`src/rtl/apu_frame_counter.sv`:
```
`default_nettype none
// ============================================================================
// Module      : apu_frame_counter
// Description : APU frame sequencer ($4017). Counts APU cycles (ce) and emits
//               quarter-frame / half-frame clock pulses to the channel blocks
//               in either the 4-step (mode 0) or 5-step (mode 1) sequence,
//               and optionally raises the frame IRQ at the end of a 4-step
//               frame.
//
// Ports       : clk       - system clock, all flops on its rising edge
//               n_reset   - asynchronous active-low reset
//               ce        - APU-cycle enable, one clk wide
//               wr        - $4017 write strobe, one clk wide
//               wr_data   - [7] mode (1 = 5-step), [6] IRQ inhibit, [5:0] unused
//               status_rd - $4015 read strobe (acknowledges the frame IRQ)
//               quarter   - one-clk quarter-frame pulse
//               half      - one-clk half-frame pulse
//               irq_flag  - frame IRQ flag ($4015 bit 6)
//               n_irq     - active-low IRQ request, always ~irq_flag
//
// Config      : define APU_FRAME_IRQ_EN to build the frame IRQ logic. Without
//               it irq_flag is tied low, n_irq high, and wr_data[6] and
//               status_rd are ignored.
//
// Revision    : 1.0 - initial release
// ============================================================================
module apu_frame_counter #(
    parameter int CNT_W = 15
) (
    input  logic       clk,
    input  logic       n_reset,
    input  logic       ce,
    input  logic       wr,
    input  logic [7:0] wr_data,
    input  logic       status_rd,
    output logic       quarter,
    output logic       half,
    output logic       irq_flag,
    output logic       n_irq
);

    typedef enum logic {
        MODE_4STEP = 1'b0,
        MODE_5STEP = 1'b1
    } mode_e;

    // Step positions in APU cycles from the start of the frame.
    localparam logic [CNT_W-1:0] c_STEP_1    = CNT_W'(3728);
    localparam logic [CNT_W-1:0] c_STEP_2    = CNT_W'(7456);
    localparam logic [CNT_W-1:0] c_STEP_3    = CNT_W'(11185);
    localparam logic [CNT_W-1:0] c_STEP_4_M0 = CNT_W'(14914);
    localparam logic [CNT_W-1:0] c_STEP_4_M1 = CNT_W'(18640);

    logic [CNT_W-1:0] cnt_q, cnt_d;
    mode_e            mode_q, mode_d;
    mode_e            pend_mode_q, pend_mode_d;
    logic             pend_q, pend_d;
    logic             quarter_q, quarter_d;
    logic             half_q, half_d;

    logic [CNT_W-1:0] w_limit;
    logic             w_last;
    logic             w_wrap;
    logic             w_hit_q;
    logic             w_hit_h;
    logic             w_unused;

    // ------------------------------------------------------------------------
    // Step decode on the current count
    // ------------------------------------------------------------------------
    assign w_limit = (mode_q == MODE_5STEP) ? c_STEP_4_M1 : c_STEP_4_M0;
    assign w_last  = (cnt_q == w_limit);
    // Wrap on >= so an out-of-range count can never run past the frame end.
    assign w_wrap  = (cnt_q >= w_limit);

    always_comb begin
        w_hit_q = 1'b0;
        w_hit_h = 1'b0;
        if (cnt_q == c_STEP_1 || cnt_q == c_STEP_3) begin
            w_hit_q = 1'b1;
        end
        if (cnt_q == c_STEP_2 || w_last) begin
            w_hit_q = 1'b1;
            w_hit_h = 1'b1;
        end
    end

    // ------------------------------------------------------------------------
    // Sequencer next state
    // ------------------------------------------------------------------------
    always_comb begin
        cnt_d       = cnt_q;
        mode_d      = mode_q;
        pend_d      = pend_q;
        pend_mode_d = pend_mode_q;
        quarter_d   = 1'b0;
        half_d      = 1'b0;

        if (ce) begin
            if (pend_q) begin
                // Deferred $4017 write: restart the frame, no normal step.
                // Entering 5-step mode clocks the units immediately.
                mode_d    = pend_mode_q;
                cnt_d     = '0;
                pend_d    = 1'b0;
                quarter_d = (pend_mode_q == MODE_5STEP);
                half_d    = (pend_mode_q == MODE_5STEP);
            end else begin
                quarter_d = w_hit_q;
                half_d    = w_hit_h;
                cnt_d     = w_wrap ? '0 : cnt_q + 1'b1;
            end
        end

        // A write on the same edge as an apply re-arms for the next ce edge.
        if (wr) begin
            pend_d      = 1'b1;
            pend_mode_d = mode_e'(wr_data[7]);
        end
    end

    always_ff @(posedge clk or negedge n_reset) begin
        if (!n_reset) begin
            cnt_q       <= '0;
            mode_q      <= MODE_4STEP;
            pend_q      <= 1'b0;
            pend_mode_q <= MODE_4STEP;
            quarter_q   <= 1'b0;
            half_q      <= 1'b0;
        end else begin
            cnt_q       <= cnt_d;
            mode_q      <= mode_d;
            pend_q      <= pend_d;
            pend_mode_q <= pend_mode_d;
            quarter_q   <= quarter_d;
            half_q      <= half_d;
        end
    end

    assign quarter = quarter_q;
    assign half    = half_q;

    // ------------------------------------------------------------------------
    // Frame IRQ
    // ------------------------------------------------------------------------
`ifdef APU_FRAME_IRQ_EN
    logic inhibit_q, inhibit_d;
    logic pend_inh_q, pend_inh_d;
    logic irq_q, irq_d;
    logic w_irq_set;

    // Raised on the last step of a 4-step frame; never on an apply edge.
    assign w_irq_set = ce & ~pend_q & (mode_q == MODE_4STEP) & w_last & ~inhibit_q;

    always_comb begin
        inhibit_d  = inhibit_q;
        pend_inh_d = pend_inh_q;
        irq_d      = irq_q;

        if (ce && pend_q) begin
            inhibit_d = pend_inh_q;
        end
        if (wr) begin
            pend_inh_d = wr_data[6];
        end

        // Setting takes priority over any acknowledge on the same edge.
        if (w_irq_set) begin
            irq_d = 1'b1;
        end else if (status_rd || (wr && wr_data[6])) begin
            irq_d = 1'b0;
        end
    end

    always_ff @(posedge clk or negedge n_reset) begin
        if (!n_reset) begin
            inhibit_q  <= 1'b0;
            pend_inh_q <= 1'b0;
            irq_q      <= 1'b0;
        end else begin
            inhibit_q  <= inhibit_d;
            pend_inh_q <= pend_inh_d;
            irq_q      <= irq_d;
        end
    end

    assign irq_flag = irq_q;
    assign n_irq    = ~irq_q;
    assign w_unused = ^wr_data[5:0];
`else
    assign irq_flag = 1'b0;
    assign n_irq    = 1'b1;
    assign w_unused = ^{wr_data[6:0], status_rd};
`endif

endmodule
`default_nettype wire

```
`config.mk`:
```
export PLATFORM = ihp-sg13g2
export DESIGN_NAME = apu_frame_counter
export DESIGN_NICKNAME = d
export VERILOG_FILES = /design/src/rtl/apu_frame_counter.sv
export SDC_FILE = /design/constraint.sdc
export NUM_CORES = 1
export LEC_CHECK = 0
export BUFFER_PORTS_ARGS = -buffer_cell sg13g2_buf_2
export CAP_MARGIN = 20
export CORE_ASPECT_RATIO = 0.8
export CORE_MARGIN = 22
export CORE_UTILIZATION = 35
export DETAILED_ROUTE_END_ITERATION = 8
export SLEW_MARGIN = 40
export SYNTH_ARGS = -nofsm -noshare
export SYNTH_HDL_FRONTEND = slang
export SYNTH_SLANG_ARGS = --single-unit
```
`constraint.sdc`:
```
create_clock -name clk -period 1.7 [get_ports clk]
set_clock_uncertainty 0.15 [all_clocks]
set_input_delay 0.085 -clock clk [delete_from_list [all_inputs] [get_ports clk]]
set_output_delay 0.085 -clock clk [all_outputs]
set_load 0.05 [all_outputs]
```
Word level (Yosys, flattened, before mapping)

Cells that the tools add are included.

Input bits: 13
Output and inout bits: 4
Bits in registers: 20
Word-level logic and storage cells: 28

Equal/unequal tests: 4
Mux-type cells: 12
Magnitude comparators: 1
Reductions and logical operators: 4
Add/subtract/negate cells: 1

Operators with widths:

| kind                  | count |
|---|---|
| $mux 15               | 3 |
| $add 15x1->15 const B | 1 |
| $eq 15x12->1 const B  | 1 |
| $eq 15x13->1 const B  | 1 |
| $eq 15x14->1 const B  | 1 |
| $eq 15x15->1          | 1 |
| $ge 15x15->1          | 1 |
| $mux 1                | 9 |
| $logic_or 1x1->1      | 2 |
| $reduce_and 2->1      | 1 |
| $reduce_bool 2->1     | 1 |

Depth between registers and ports, before layout

Gate-level depths: netlist of run 1.

Word-level depth: 6
Depth in mapped cells: 8
Depth with buffers taken out: 5

Least setup slack after synthesis of run 1

No wires, ideal clock.

Kind: register -> register
From: reg cnt_q[13]
To: reg cnt_q[14]
Data arrival time: 929 ps
Cell stages (with the launch flop): 7
Setup slack: 491 ps
Clock period less this slack: 1209 ps
Path buffers: 1
Required time: 1420 ps
Cell sequence: dfrbpq_1 > nor2b_1 > a21oi_1 > o21ai_1 > and2_1 > buf_8 > a22oi_1

Cells in the longest elaborated chain, start to end: 3
Elaborated cells on any way between the ends: 4
Those cells by class: 1 x add/sub; 1 x order compare; 2 x mux

Ends and longest elaborated chain:

| what                                                 | RTL line | source |
|---|---|---|
| start, declared                                      | 54       | `logic [CNT_W-1:0] cnt_q, cnt_d;` |
| start signal, assigned                               | 131      | `cnt_q <= cnt_d;` |
| $add 15x1->15 / $ge 15x15->1 (equally long branches) | 111, 74  |  |
| $mux 15 (*)                                          | 111      | `cnt_d = w_wrap ? '0 : cnt_q + 1'b1;` |
| $mux 15 (*)                                          | 100      | `if (pend_q) begin` |

Mark *: on every way between the ends. The rest lies on a longest branch, timed or not.
A chain may end at the register's enable or synchronous reset.

==> results of run 1 <==
==> cell usage in the layout, fill, tap and decap left out, types with 2 or more instances in the layout <==
cell type	n
dfrbpq_1	20
buf_1	12
a21oi_1	11
nand2_1	9
a21o_1	9
nor2_1	8
nand4_1	8
inv_1	8
a22oi_1	7
buf_2	6
nor2b_1	5
xnor2_1	5
buf_4	5
and2_1	4
o21ai_1	4
nor3_1	4
dlygate4sd3_1	4
nor4_1	3
nand3b_1	3
mux2_1	3
nand3_1	3
xor2_1	3
a221oi_1	2
and4_1	2
nand2b_1	2
or3_1	2
==> cell families after synthesis <==
| kind of cell | count (synthesis) |
|---|---|
| simple gates | 56 |
| compound gates | 33 |
| flops | 20 |
| buf+inv | 18 |
| xor+xnor | 8 |
| mux | 3 |
| other cells | 2 |
==> metal layers <==
| metal | global-route usage [%] | vias to the layer above | routed length, um | part of all wire, % |
|---|---|---|---|---|
| Metal3 | 6.44 | 17 | 1890 | 49 |
| Metal1 | - | 547 | - | - |
| Metal2 | 9.14 | 481 | 1910 | 49 |
| Metal5 | 0 | - | 0 | 0 |
| Metal4 | 0 | 0 | 70 | 1.8 |
==> how the worst max path moves through the flow <==
stage,to,depth (start not counted),slack (ns)
floorplan,cnt_q[14],6,0.49
global placement,cnt_q[14],6,0.38
detailed placement,cnt_q[13],5,0.36
CTS,cnt_q[14],8,0.30
global route,cnt_q[11],8,0.21
finish,cnt_q[14],8,0.29
==> per-stage QoR <==
stage	hold slack (ns)	power [uW]	worst slack [ns]	util (%)	area [um^2]
2_1_floorplan	0.0320	1030	0.491	-	2260
3_3_place_gp	0.108	1020	0.377	36.8	2250
3_5_place_dp	0.117	1020	0.363	36.8	2250
4_1_cts	0.188	1240	0.301	39.1	2390
6_report	0.185	1240	0.294	39.1	2390
5_1_grt	0.205	1290	0.215	39.1	2390
==> cells in the mapped netlist (5+ instances only) <==
| cell type | instances | area, um^2 |
|---|---|---|
| nor2_1 | 8 | 58.1 |
| buf_8 | 5 | 118 |
| inv_1 | 8 | 43.5 |
| a22oi_1 | 7 | 75.9 |
| a21oi_1 | 11 | 99.8 |
| nand4_1 | 8 | 87.1 |
| dfrbpq_1 | 20 | 980 |
| a21o_1 | 9 | 114 |
| xnor2_1 | 5 | 72.6 |
| nor2b_1 | 5 | 45.4 |
| nand2_1 | 9 | 65.3 |
==> final cells by class <==
cell class | instances | area share (%)
multi-input combinational | 100 | 44.8
inverter | 8 | 1.82
clock buffer | 5 | 3.04
tie | 2 | 0.608
sequential | 20 | 41.0
timing repair buffer | 22 | 8.66
==> state kept, by name (all words and copies together), names as in the netlist <==
| name | flops |
|---|---|
| mode_q | 1 |
| cnt_q | 15 |
| pend_q | 1 |
| pend_mode_q | 1 |
| quarter | 1 |
| half | 1 |
==> power by group through the flow <==
stage                     Clock (uW)  Combinational, uW  Sequential, uW
final                            207                245             783
after global routing             232                270             791
after CTS                        212                242             782
after detailed placement           0                234             790
after global placement             0                231             788
after floorplan                    0                254             772
==> metrics.md, run 1 <==
| Metric | Value |
|---|---|
| RSZ-0062 raised after global routing | no |
| Final Hold Vio Count | 0 |
| Core area | 6110 um^2 |
| # fillers | 392 |
| Vias in the first global route | 1,096 |
| Antenna diodes | 0 |
| Syn nets | 153 |
| HP Start | pend_mode_q |
| Routed Antenna Nets | 0 |
| Worst-Margin Slew | 0.249 ns |
| Complex-gate fraction of the synthesized area | 15.7% |
| Synth cell types | 30 |
| HP Class | reg -> reg |
| CP cell instances | dlygate4sd3_1 -> buf_2 -> buf_1 -> and2_1 -> nand4_1 -> nor3_2 -> nand2_1 -> a22oi_1 |
| Routability Congestion | 0.484 |
| Pin count of the biggest net entering global routing | 9 |
| Slew Viols, Final | 0 |
| Kind of cell adding the most delay to the critical path | simple AND/OR/NAND/NOR gates |
| Net switching power | 291 uW |
| Sw Ratio | 23.6% |
| Synth Instances | 140 |
| Synth Register Bits | 20 |
| Main combinational cell family by area after synthesis | simple AND/OR/NAND/NOR gates |
| Synthesized area per cell | 16.2 um^2 |
| Tap Cells | 0 |
| Worst R2R End | cnt_q[14] |
| First-pass GRT wire length | 6.70 mm |
| Cells on worst reg2reg path | 5 |
| Grt ovf | 0 |
| Slew margin rel. | 90.1% |
| CTS resizes | 0 |
| I/O pins | 17 |
| Worst-Skew Late Latency | 0.19 ns |
| Cell Area, Synth | 2260 um^2 |
| Multi-input logic area | 1070 um^2 |
| Starting Density | 37.1% |
| DRC viols | 0 |
| DP HPWL | 2.99 mm |
| Clock Tree Root | buf_4 |
| Drt first pass iters | 4 |
| Power per Cell Area | 517 nW/um^2 |
| Reg2reg setup slack | 0.34 ns |
| Vias per cell | 6.66 |
| H-Tree Depth | 2 |
| Sequential element share of the synthesized area | 43.3% |
| Leakage | 0.242 uW |
| Clock Power Share | 16.8% |
| CTS sink cnt | 20 |
| Max-cap viol count | 0 |
| Clk slew on worst S/H paths | 0.04 ns |
| CTS tree | built |
| Hold Crit Endpoint | pend_mode_q |
| Hold Path Stages | 1 |
| Post-CTS Setup Repair Bufs | 0 |
| Crit Path Max Fanout | 6 |
| Setup violators final | 0 |
| Fmax achieved | 0.711 GHz |
| WL/cell | 24.7 um |
| Worst Path Arrival | 1.32 ns |
| Die area | 15,500 um^2 |
| Inserted Clock Buffers | 5 |
| Placed insts | 148 |
| CTS Buffer Depth | 2 |
| Xor and xnor area share after synthesis | 5.13% |
| Vias | 1,045 |
| Kind of critical path | in -> reg |
| Overall Global Routing Usage | 3.83% |
| IO buf count | 6 |
| Register area | 980 um^2 |
| Seq pwr share | 63.4% |
| Min Tclk post-route | 1.41 ns |
| Pint | 944 uW |
| Crit path launch type | primary input |
| RR Startpoint | cnt_q[6] |
| Share of post-route cells with drive strength above 1 | 8.28% |
| Die height | 116 um |
| Mux contribution to synthesized area | 2.40% |
| Slowest stage cell, crit path | dlygate4sd3_1 |
| Post-Layout Cell Count | 157 |
| Rows | 18 |
| # hold bufs at CTS | 4 |
| Buf+Inv Stages, Crit Path | 3 |
| DR iter-0 viols | 70 |
| Routed WL | 3.88 mm |
| Ys Warns | 1 |
| CP endpoint kind | flip-flop |
| Setup_tns | 0 ns |
| Max-fanout violation count | 0 |
| CP peak stage delay | 0.34 ns |
| Initial antenna violation count | 0 |
| Final Cycle Share | 82.7% |
| Max IR drop VDD | 0.00346 V |
| Area Growth Syn to Fin | 5.45% |
| CP Launch Point | ce |
| Die width | 134 um |
| Simple-gate portion of the synthesized area | 24.0% |
| Top_reg_cell synth | dfrbpq_1 |
| Post-layout nets | 172 |
| Combinational share of power | 19.8% |
| Status | complete, no violations |
| CP required | 1.61 ns |
No activity file was read; power rests on OpenSTA's default activity.
==> run 2, diff against run 1 <==
Settings changed: ABC_AREA set to 1.
Clock period 1.7 ns to 1.4 ns, I/O delays scaled along.
==> metrics.md, run 2 <==
| Metric | Value |
|---|---|
| Status | complete, no violations (unchanged) |
| Slew Viols, Final | 0 (unchanged) |
| Core area | 5940 um^2 (was 6110 um^2) |
| Clock Tree Root | buf_4 (unchanged) |
| Final Cycle Share | 92.5% |
| Most frequent cell after synthesis | nand2_1 (was dfrbpq_1) |
| HP Class | in -> reg (was reg -> reg) |
| WL/cell | 22.1 um (was 24.7 um) |
| Area Growth Syn to Fin | 9.79% (was 5.45%) |
| Starting Density | 36.2% (was 37.1%) |
| CTS Buffer Depth | 2 (unchanged) |
| Biggest register | cnt_q (unchanged) |
| Pin count of the biggest net entering global routing | 9 (unchanged) |
| Final Hold Vio Count | 0 (unchanged) |
| Finished Cell Area | 2360 um^2 (was 2390 um^2) |
| H-Tree Depth | 2 (unchanged) |
| IO buf count | 6 (unchanged) |
| Pint | 982 uW (was 944 uW) |
| Power per Cell Area | 510 nW/um^2 (was 517 nW/um^2) |
| Grt ovf | 0 (unchanged) |
| Most frequent cells after synthesis | nand2_1 (30), a21oi_1 (20), dfrbpq_1 (20), inv_1 (20) (was dfrbpq_1 (20), a21oi_1 (11), a21o_1 (9), nand2_1 (9)) |
| First-pass GRT wire length | 6.60 mm (was 6.70 mm) |
| DP HPWL | 3.06 mm (was 2.99 mm) |
| CTS sink cnt | 20 (unchanged) |
| Top cells by area, synth | dfrbpq_1 (46%), nand2_1 (10%), a21oi_1 (8.4%) (was dfrbpq_1 (43%), buf_8 (5.2%), a21o_1 (5.0%)) |
| CTS tree | built (unchanged) |
| Setup violators final | 0 (unchanged) |
| Finished Core Util | 39.7% (was 39.1%) |
| CP Launch Point | cnt_q[1] (was ce) |
| DRC viols | 0 (unchanged) |
| Die area | 15,000 um^2 (was 15,500 um^2) |
| Buf+Inv Stages, Crit Path | 0 (was 3) |
| Clk slew on worst S/H paths | 0.04 ns (about the same) |
| I/O pins | 17 (unchanged) |
| Reg2reg setup slack | 0.10 ns (was 0.34 ns) |
| Synthesized area per cell | 14.0 um^2 (was 16.2 um^2) |
| Hold Crit Endpoint | cnt_q[10] (was pend_mode_q) |
| Tap Cells | 0 (unchanged) |
| Worst Path Arrival | 1.22 ns (was 1.32 ns) |
| Synth top area share | 45.6% (was 43.3%) |
| Synth Instances | 154 (was 140) |
| Seq pwr share | 68.9% (was 63.4%) |
| Fmax achieved | 0.772 GHz |
| Rows | 18 (unchanged) |
| DR iter-0 viols | 91 (was 70) |
| HP Start | ce (was pend_mode_q) |
| Area leader, netlist | dfrbpq_1 (unchanged) |
| Worst-Skew Late Latency | 0.19 ns (about the same) |
| CP required | 1.32 ns (was 1.61 ns) |
| Slowest stage cell, crit path | dfrbpq_1 (was dlygate4sd3_1) |
| Ys Warns | 1 (unchanged) |
| Leakage | 0.229 uW (was 0.242 uW) |
| Slew margin rel. | 91.0% (was 90.1%) |
| Synth cell types | 23 (was 30) |
| Synth Register Bits | 20 (unchanged) |
| Vias | 1,099 (was 1,045) |
| Area after DPL | 2220 um^2 (was 2250 um^2) |
| Combinational share of power | 10.1% (was 19.8%) |
| Commonest non-fill, non-tap cell in the layout | nand2_1 (was dfrbpq_1) |
| Initial antenna violation count | 0 (unchanged) |
| Vias in the first global route | 1,146 (was 1,096) |
| CP peak stage delay | 0.24 ns (was 0.34 ns) |
| Crit Path Max Fanout | 5 (was 6) |
| Largest register FFs | 15 (unchanged) |
| Max IR drop VDD | 0.00703 V (was 0.00346 V) |
| Post-layout nets | 187 (was 172) |
| Min Tclk post-route | 1.30 ns |
| Cell Area, Synth | 2150 um^2 (was 2260 um^2) |
| Syn nets | 167 (was 153) |
| Sequential element share of the synthesized area | 45.6% (was 43.3%) |
| Max-cap viol count | 0 (unchanged) |
| Clock Power Share | 21.0% (was 16.8%) |
| Crit path launch type | flip-flop (was primary input) |
| Hold Path Stages | 5 (was 1) |
| CP endpoint kind | flip-flop (unchanged) |
| Sw Ratio | 18.4% (was 23.6%) |
| Die height | 114 um (was 116 um) |
| Max-fanout violation count | 0 (unchanged) |
| Worst-Margin Slew | 0.227 ns (was 0.249 ns) |
| Commonest non-fill, non-tap cells in the layout | nand2_1 (29), inv_1 (20), a21oi_1 (20), dfrbpq_1 (20) (was dfrbpq_1 (20), buf_1 (12), a21oi_1 (11)) |
| CP dominant cell by count | nand4_1 |
| CP cell instances | nand4_1 -> nor3_2 -> nand4_1 -> xnor2_1 -> a21oi_2 (was dlygate4sd3_1 -> buf_2 -> buf_1 -> and2_1 -> nand4_1 -> nor3_2 -> nand2_1 -> a22oi_1) |
| Worst R2R End | cnt_q[13] (was cnt_q[14]) |
| Kind of critical path | reg -> reg (was in -> reg) |
| RR Startpoint | cnt_q[1] (was cnt_q[6]) |
| Die width | 132 um (was 134 um) |
| Top_reg_cell synth | dfrbpq_1 (unchanged) |
| Drt first pass iters | 4 (unchanged) |
| Vias per cell | 6.39 (was 6.66) |
| Kind of cell adding the most delay to the critical path | simple AND/OR/NAND/NOR gates (unchanged) |
| Routability Congestion | 0.503 (was 0.484) |
| Routed WL | 3.81 mm (was 3.88 mm) |
| Overall Global Routing Usage | 3.93% (was 3.83%) |
| Routed Antenna Nets | 0 (unchanged) |
| Post-Layout Cell Count | 172 (was 157) |
| Antenna diodes | 0 (unchanged) |
| Inserted Clock Buffers | 5 (unchanged) |
| Cells on worst reg2reg path | 5 (unchanged) |
| Net switching power | 222 uW (was 291 uW) |
| Placed insts | 163 (was 148) |
| Share of post-route cells with drive strength above 1 | 14.0% (was 8.28%) |
==> run 2: cell count changes after synthesis, sizes merged, moves of 4 or more <==
| cell | before | now |
|---|---|---|
| nand2 | 9 | 33 |
| inv | 8 | 21 |
| a21oi | 11 | 21 |
| a21o | 9 | 1 |
| a22oi | 7 | 0 |
| buf | 10 | 5 |
| nor2b | 5 | 0 |
| o21ai | 4 | 9 |
| and2 | 4 | 0 |
| xnor2 | 5 | 9 |
==> run 2: cells by family after synthesis <==
logic type             synth area share, %
AND/OR/NAND/NOR                       26.8
AO/OA/AOI/OAI                         13.5
buffers and inverters                 7.43
flip-flops                            45.6
XOR/XNOR                              6.08
other                                0.675
==> run 2: final cells by class <==
cell class / count / area (um^2)
inverters: 21 / 116
flip-flops and latches: 20 / 980
tie cells: 2 / 14.5
clock buffers: 5 / 72.6
repair buffers: 18 / 178
fillers: 393 / 3580
multi-input cells: 106 / 1000
==> run 2: per-stage QoR <==
stage	setup TNS, ns	hold slack (ns)	setup WS (ns)	total power [uW]
CTS	0	0.0465	0.0619	1210
finish	0	0.0557	0.105	1200
floorplan	0	0.000922	0.260	910
global route	-0.00617	0.0657	-0.00429	1250
detailed placement	0	0.0852	0.0735	951
global placement	0	0.0839	0.137	947
==> run 2: worst min-delay path: stages <==
cell     delay (ns)
buf_2          0.06
nand4_1        0.07
nor3_2         0.06
xnor2_1        0.07
a21oi_1        0.03
==> run 2: routing by layer <==
metal   part of all wire, %  wire (um)  track usage, %
Metal2                   45       1710            8.70
Metal3                   50       1920            7.13
Metal4                  4.6        174          0.0974
Metal5                0.053          2               0
==> run 2: power groups by stage <==
stage          Clock, uW  Combinational, uW  Sequential (uW)
3_5_place_dp           0                113              838
6_report             253                122              829
3_3_place_gp           0                109              838
4_1_cts              263                119              829
5_1_grt              281                136              832
2_1_floorplan          0               68.1              842
==> run 2: what timing repair did <==
| action | 4_1_cts | 5_1_grt |
|---|---|---|
| hold buffers | 3 | 0 |
| setup buffers | 0 | 1 |
| endpoints found under the hold margin | 6 | 0 |
| gates resized for setup | 0 | 4 |
| setup endpoints to repair | 0 | 12 |
==> run 2: worst max-delay path by stage <==
stage | endpoint | slack [ns] | cells past startpoint
global placement | cnt_q[5] | 0.14 | 12
global route | cnt_q[13] | -0.004 | 7
CTS | cnt_q[6] | 0.06 | 10
finish | cnt_q[13] | 0.10 | 5
floorplan | cnt_q[13] | 0.26 | 5
detailed placement | cnt_q[6] | 0.07 | 10
==> run 3, diff against run 2 <==
Settings changed: RECOVER_POWER set to 100.
==> metrics.md, run 3 (synthesized netlist as in run 2, its figures left out) <==
| Metric | Value |
|---|---|
| Status | complete, no violations (unchanged) |
| Worst Path Arrival | 1.22 ns (about the same) |
| Fmax achieved | 0.772 GHz (about the same) |
| HP Start | ce (unchanged) |
| Vias in the first global route | 1,146 (unchanged) |
| H-Tree Depth | 2 (unchanged) |
| Crit path launch type | flip-flop (unchanged) |
| Hold Path Stages | 5 (unchanged) |
| CP endpoint kind | flip-flop (unchanged) |
| Rows | 18 (unchanged) |
| Crit Path Max Fanout | 5 (unchanged) |
| Power per Cell Area | 513 nW/um^2 (was 510 nW/um^2) |
| Finished Cell Area | 2350 um^2 (was 2360 um^2) |
| Max IR drop VDD | 0.0110 V (was 0.00703 V) |
| Cells on worst reg2reg path | 5 (unchanged) |
| Commonest non-fill, non-tap cells in the layout | nand2_1 (30), inv_1 (20), a21oi_1 (20), dfrbpq_1 (20), buf_1 (11) (was nand2_1 (29), inv_1 (20), a21oi_1 (20), dfrbpq_1 (20)) |
| Worst-Skew Late Latency | 0.19 ns (about the same) |
| Vias per cell | 6.37 (was 6.39) |
| Reg2reg setup slack | 0.10 ns (about the same) |
| Routed Antenna Nets | 0 (unchanged) |
| RR Startpoint | cnt_q[1] (unchanged) |
| Pin count of the biggest net entering global routing | 9 (unchanged) |
| Max-cap viol count | 0 (unchanged) |
| Post-layout nets | 187 (unchanged) |
| Min Tclk post-route | 1.30 ns (about the same) |
| Clock Tree Root | buf_4 (unchanged) |
| Setup violators final | 0 (unchanged) |
| Biggest register | cnt_q (unchanged) |
| HP Class | in -> reg (unchanged) |
| DR iter-0 viols | 73 (was 91) |
| Hold Crit Endpoint | cnt_q[10] (unchanged) |
| CTS Buffer Depth | 2 (unchanged) |
| Grt ovf | 0 (unchanged) |
| Grt Metal2 use | 8.70% (unchanged) |
| Routability Congestion | 0.503 (unchanged) |
| Final Hold Vio Count | 0 (unchanged) |
| First-pass GRT wire length | 6.60 mm (unchanged) |
| Metal4 Usage GRT | 0.0974% (unchanged) |
| Metal3 Use GR | 7.13% (unchanged) |
| Most Used Layer, Global Route | Metal2 (unchanged) |
| Commonest non-fill, non-tap cell in the layout | nand2_1 (unchanged) |
| Worst R2R End | cnt_q[13] (unchanged) |
| Area after DPL | 2220 um^2 (unchanged) |
| CTS tree | built (unchanged) |
| Slew Viols, Final | 0 (unchanged) |
| I/O pins | 17 (unchanged) |
| Drt first pass iters | 4 (unchanged) |
| Clk slew on worst S/H paths | 0.04 ns (about the same) |
| Starting Density | 36.2% (unchanged) |
| Tot Pwr | 1200 uW (about the same) |
| Slew margin rel. | 91.0% (about the same) |
| Final Cycle Share | 92.6% (was 92.5%) |
| Area Growth Syn to Fin | 9.28% (was 9.79%) |
| WL/cell | 22.1 um (about the same) |
| Antenna diodes | 0 (unchanged) |
| IO buf count | 6 (unchanged) |
| DRC viols | 0 (unchanged) |
| Share of post-route cells with drive strength above 1 | 11.0% (was 14.0%) |
| Vias | 1,095 (was 1,099) |
| Worst-Margin Slew | 0.225 ns (was 0.227 ns) |
| Die width | 132 um (unchanged) |
| CP required | 1.32 ns (about the same) |
| CTS sink cnt | 20 (unchanged) |
| Kind of critical path | reg -> reg (unchanged) |
| Max-fanout violation count | 0 (unchanged) |
| Inserted Clock Buffers | 5 (unchanged) |
| Largest register FFs | 15 (unchanged) |
| DP HPWL | 3.06 mm (unchanged) |
| Tap Cells | 0 (unchanged) |
| Die height | 114 um (unchanged) |
| Die area | 15,000 um^2 (unchanged) |
| Routed WL | 3.81 mm (about the same) |
| Initial antenna violation count | 0 (unchanged) |
| Overall Global Routing Usage | 3.93% (unchanged) |
| Core area | 5940 um^2 (unchanged) |
| Leakage | 0.229 uW (about the same) |
## run 3: where the power goes
part / internal, uW / switching [uW]
combinational: 40.7 / 80.5
clock: 131 / 124
sequential: 809 / 19.9
total: 981 / 224
## run 3: cell type report
type                    count  area (um^2)
clock buffers               5         72.6
repair buffers             18          171
fillers                   396         3590
tie cells                   2         14.5
inverters                  21          116
multi-input cells         106          996
flip-flops and latches     20          980
## run 3: worst max path at each step
| stage | startpoint | slack (ns) | end | cells past startpoint |
|---|---|---|---|---|
| 4_1_cts | cnt_q[7] | 0.06 | cnt_q[6] | 10 |
| 2_1_floorplan | cnt_q[0] | 0.26 | cnt_q[13] | 5 |
| 6_report | cnt_q[1] | 0.10 | cnt_q[13] | 5 |
| 3_5_place_dp | cnt_q[7] | 0.07 | cnt_q[6] | 10 |
| 5_1_grt | cnt_q[7] | -0.004 | cnt_q[13] | 7 |
| 3_3_place_gp | cnt_q[1] | 0.14 | cnt_q[5] | 12 |
## run 3: through the flow
step                hold slack [ns]  setup TNS, ns  util, %  cells  setup WS [ns]
floorplan                  0.000922              0        -    154          0.260
global placement             0.0839              0     37.3    163          0.137
detailed placement           0.0852              0     37.3    163         0.0735
CTS                          0.0465              0     39.4    171         0.0619
global route                 0.0657       -0.00617     39.5    172       -0.00429
finish                       0.0572              0     39.5    172          0.104
## run 3: layer usage
layer | part of all wire [%] | wire (um) | vias up
Metal1 | - | - | 555
Metal2 | 45 | 1730 | 502
Metal3 | 50 | 1900 | 36
Metal4 | 4.5 | 173 | 2
Metal5 | 0.053 | 2 | -
## run 3: timing repair
action                                  4_1_cts  5_1_grt
hold endpoints to repair                      6        0
endpoints found under the setup margin        0       12
resized for setup                             0        4
setup buffers                                 0        1
hold buffers                                  3        0
## run 3: worst max-delay path: stages, from the launching register on
cell	delay (ns)
dfrbpq_1	0.24
nand4_1	0.19
nor3_2	0.17
nand4_1	0.22
xnor2_1	0.16
a21oi_2	0.06
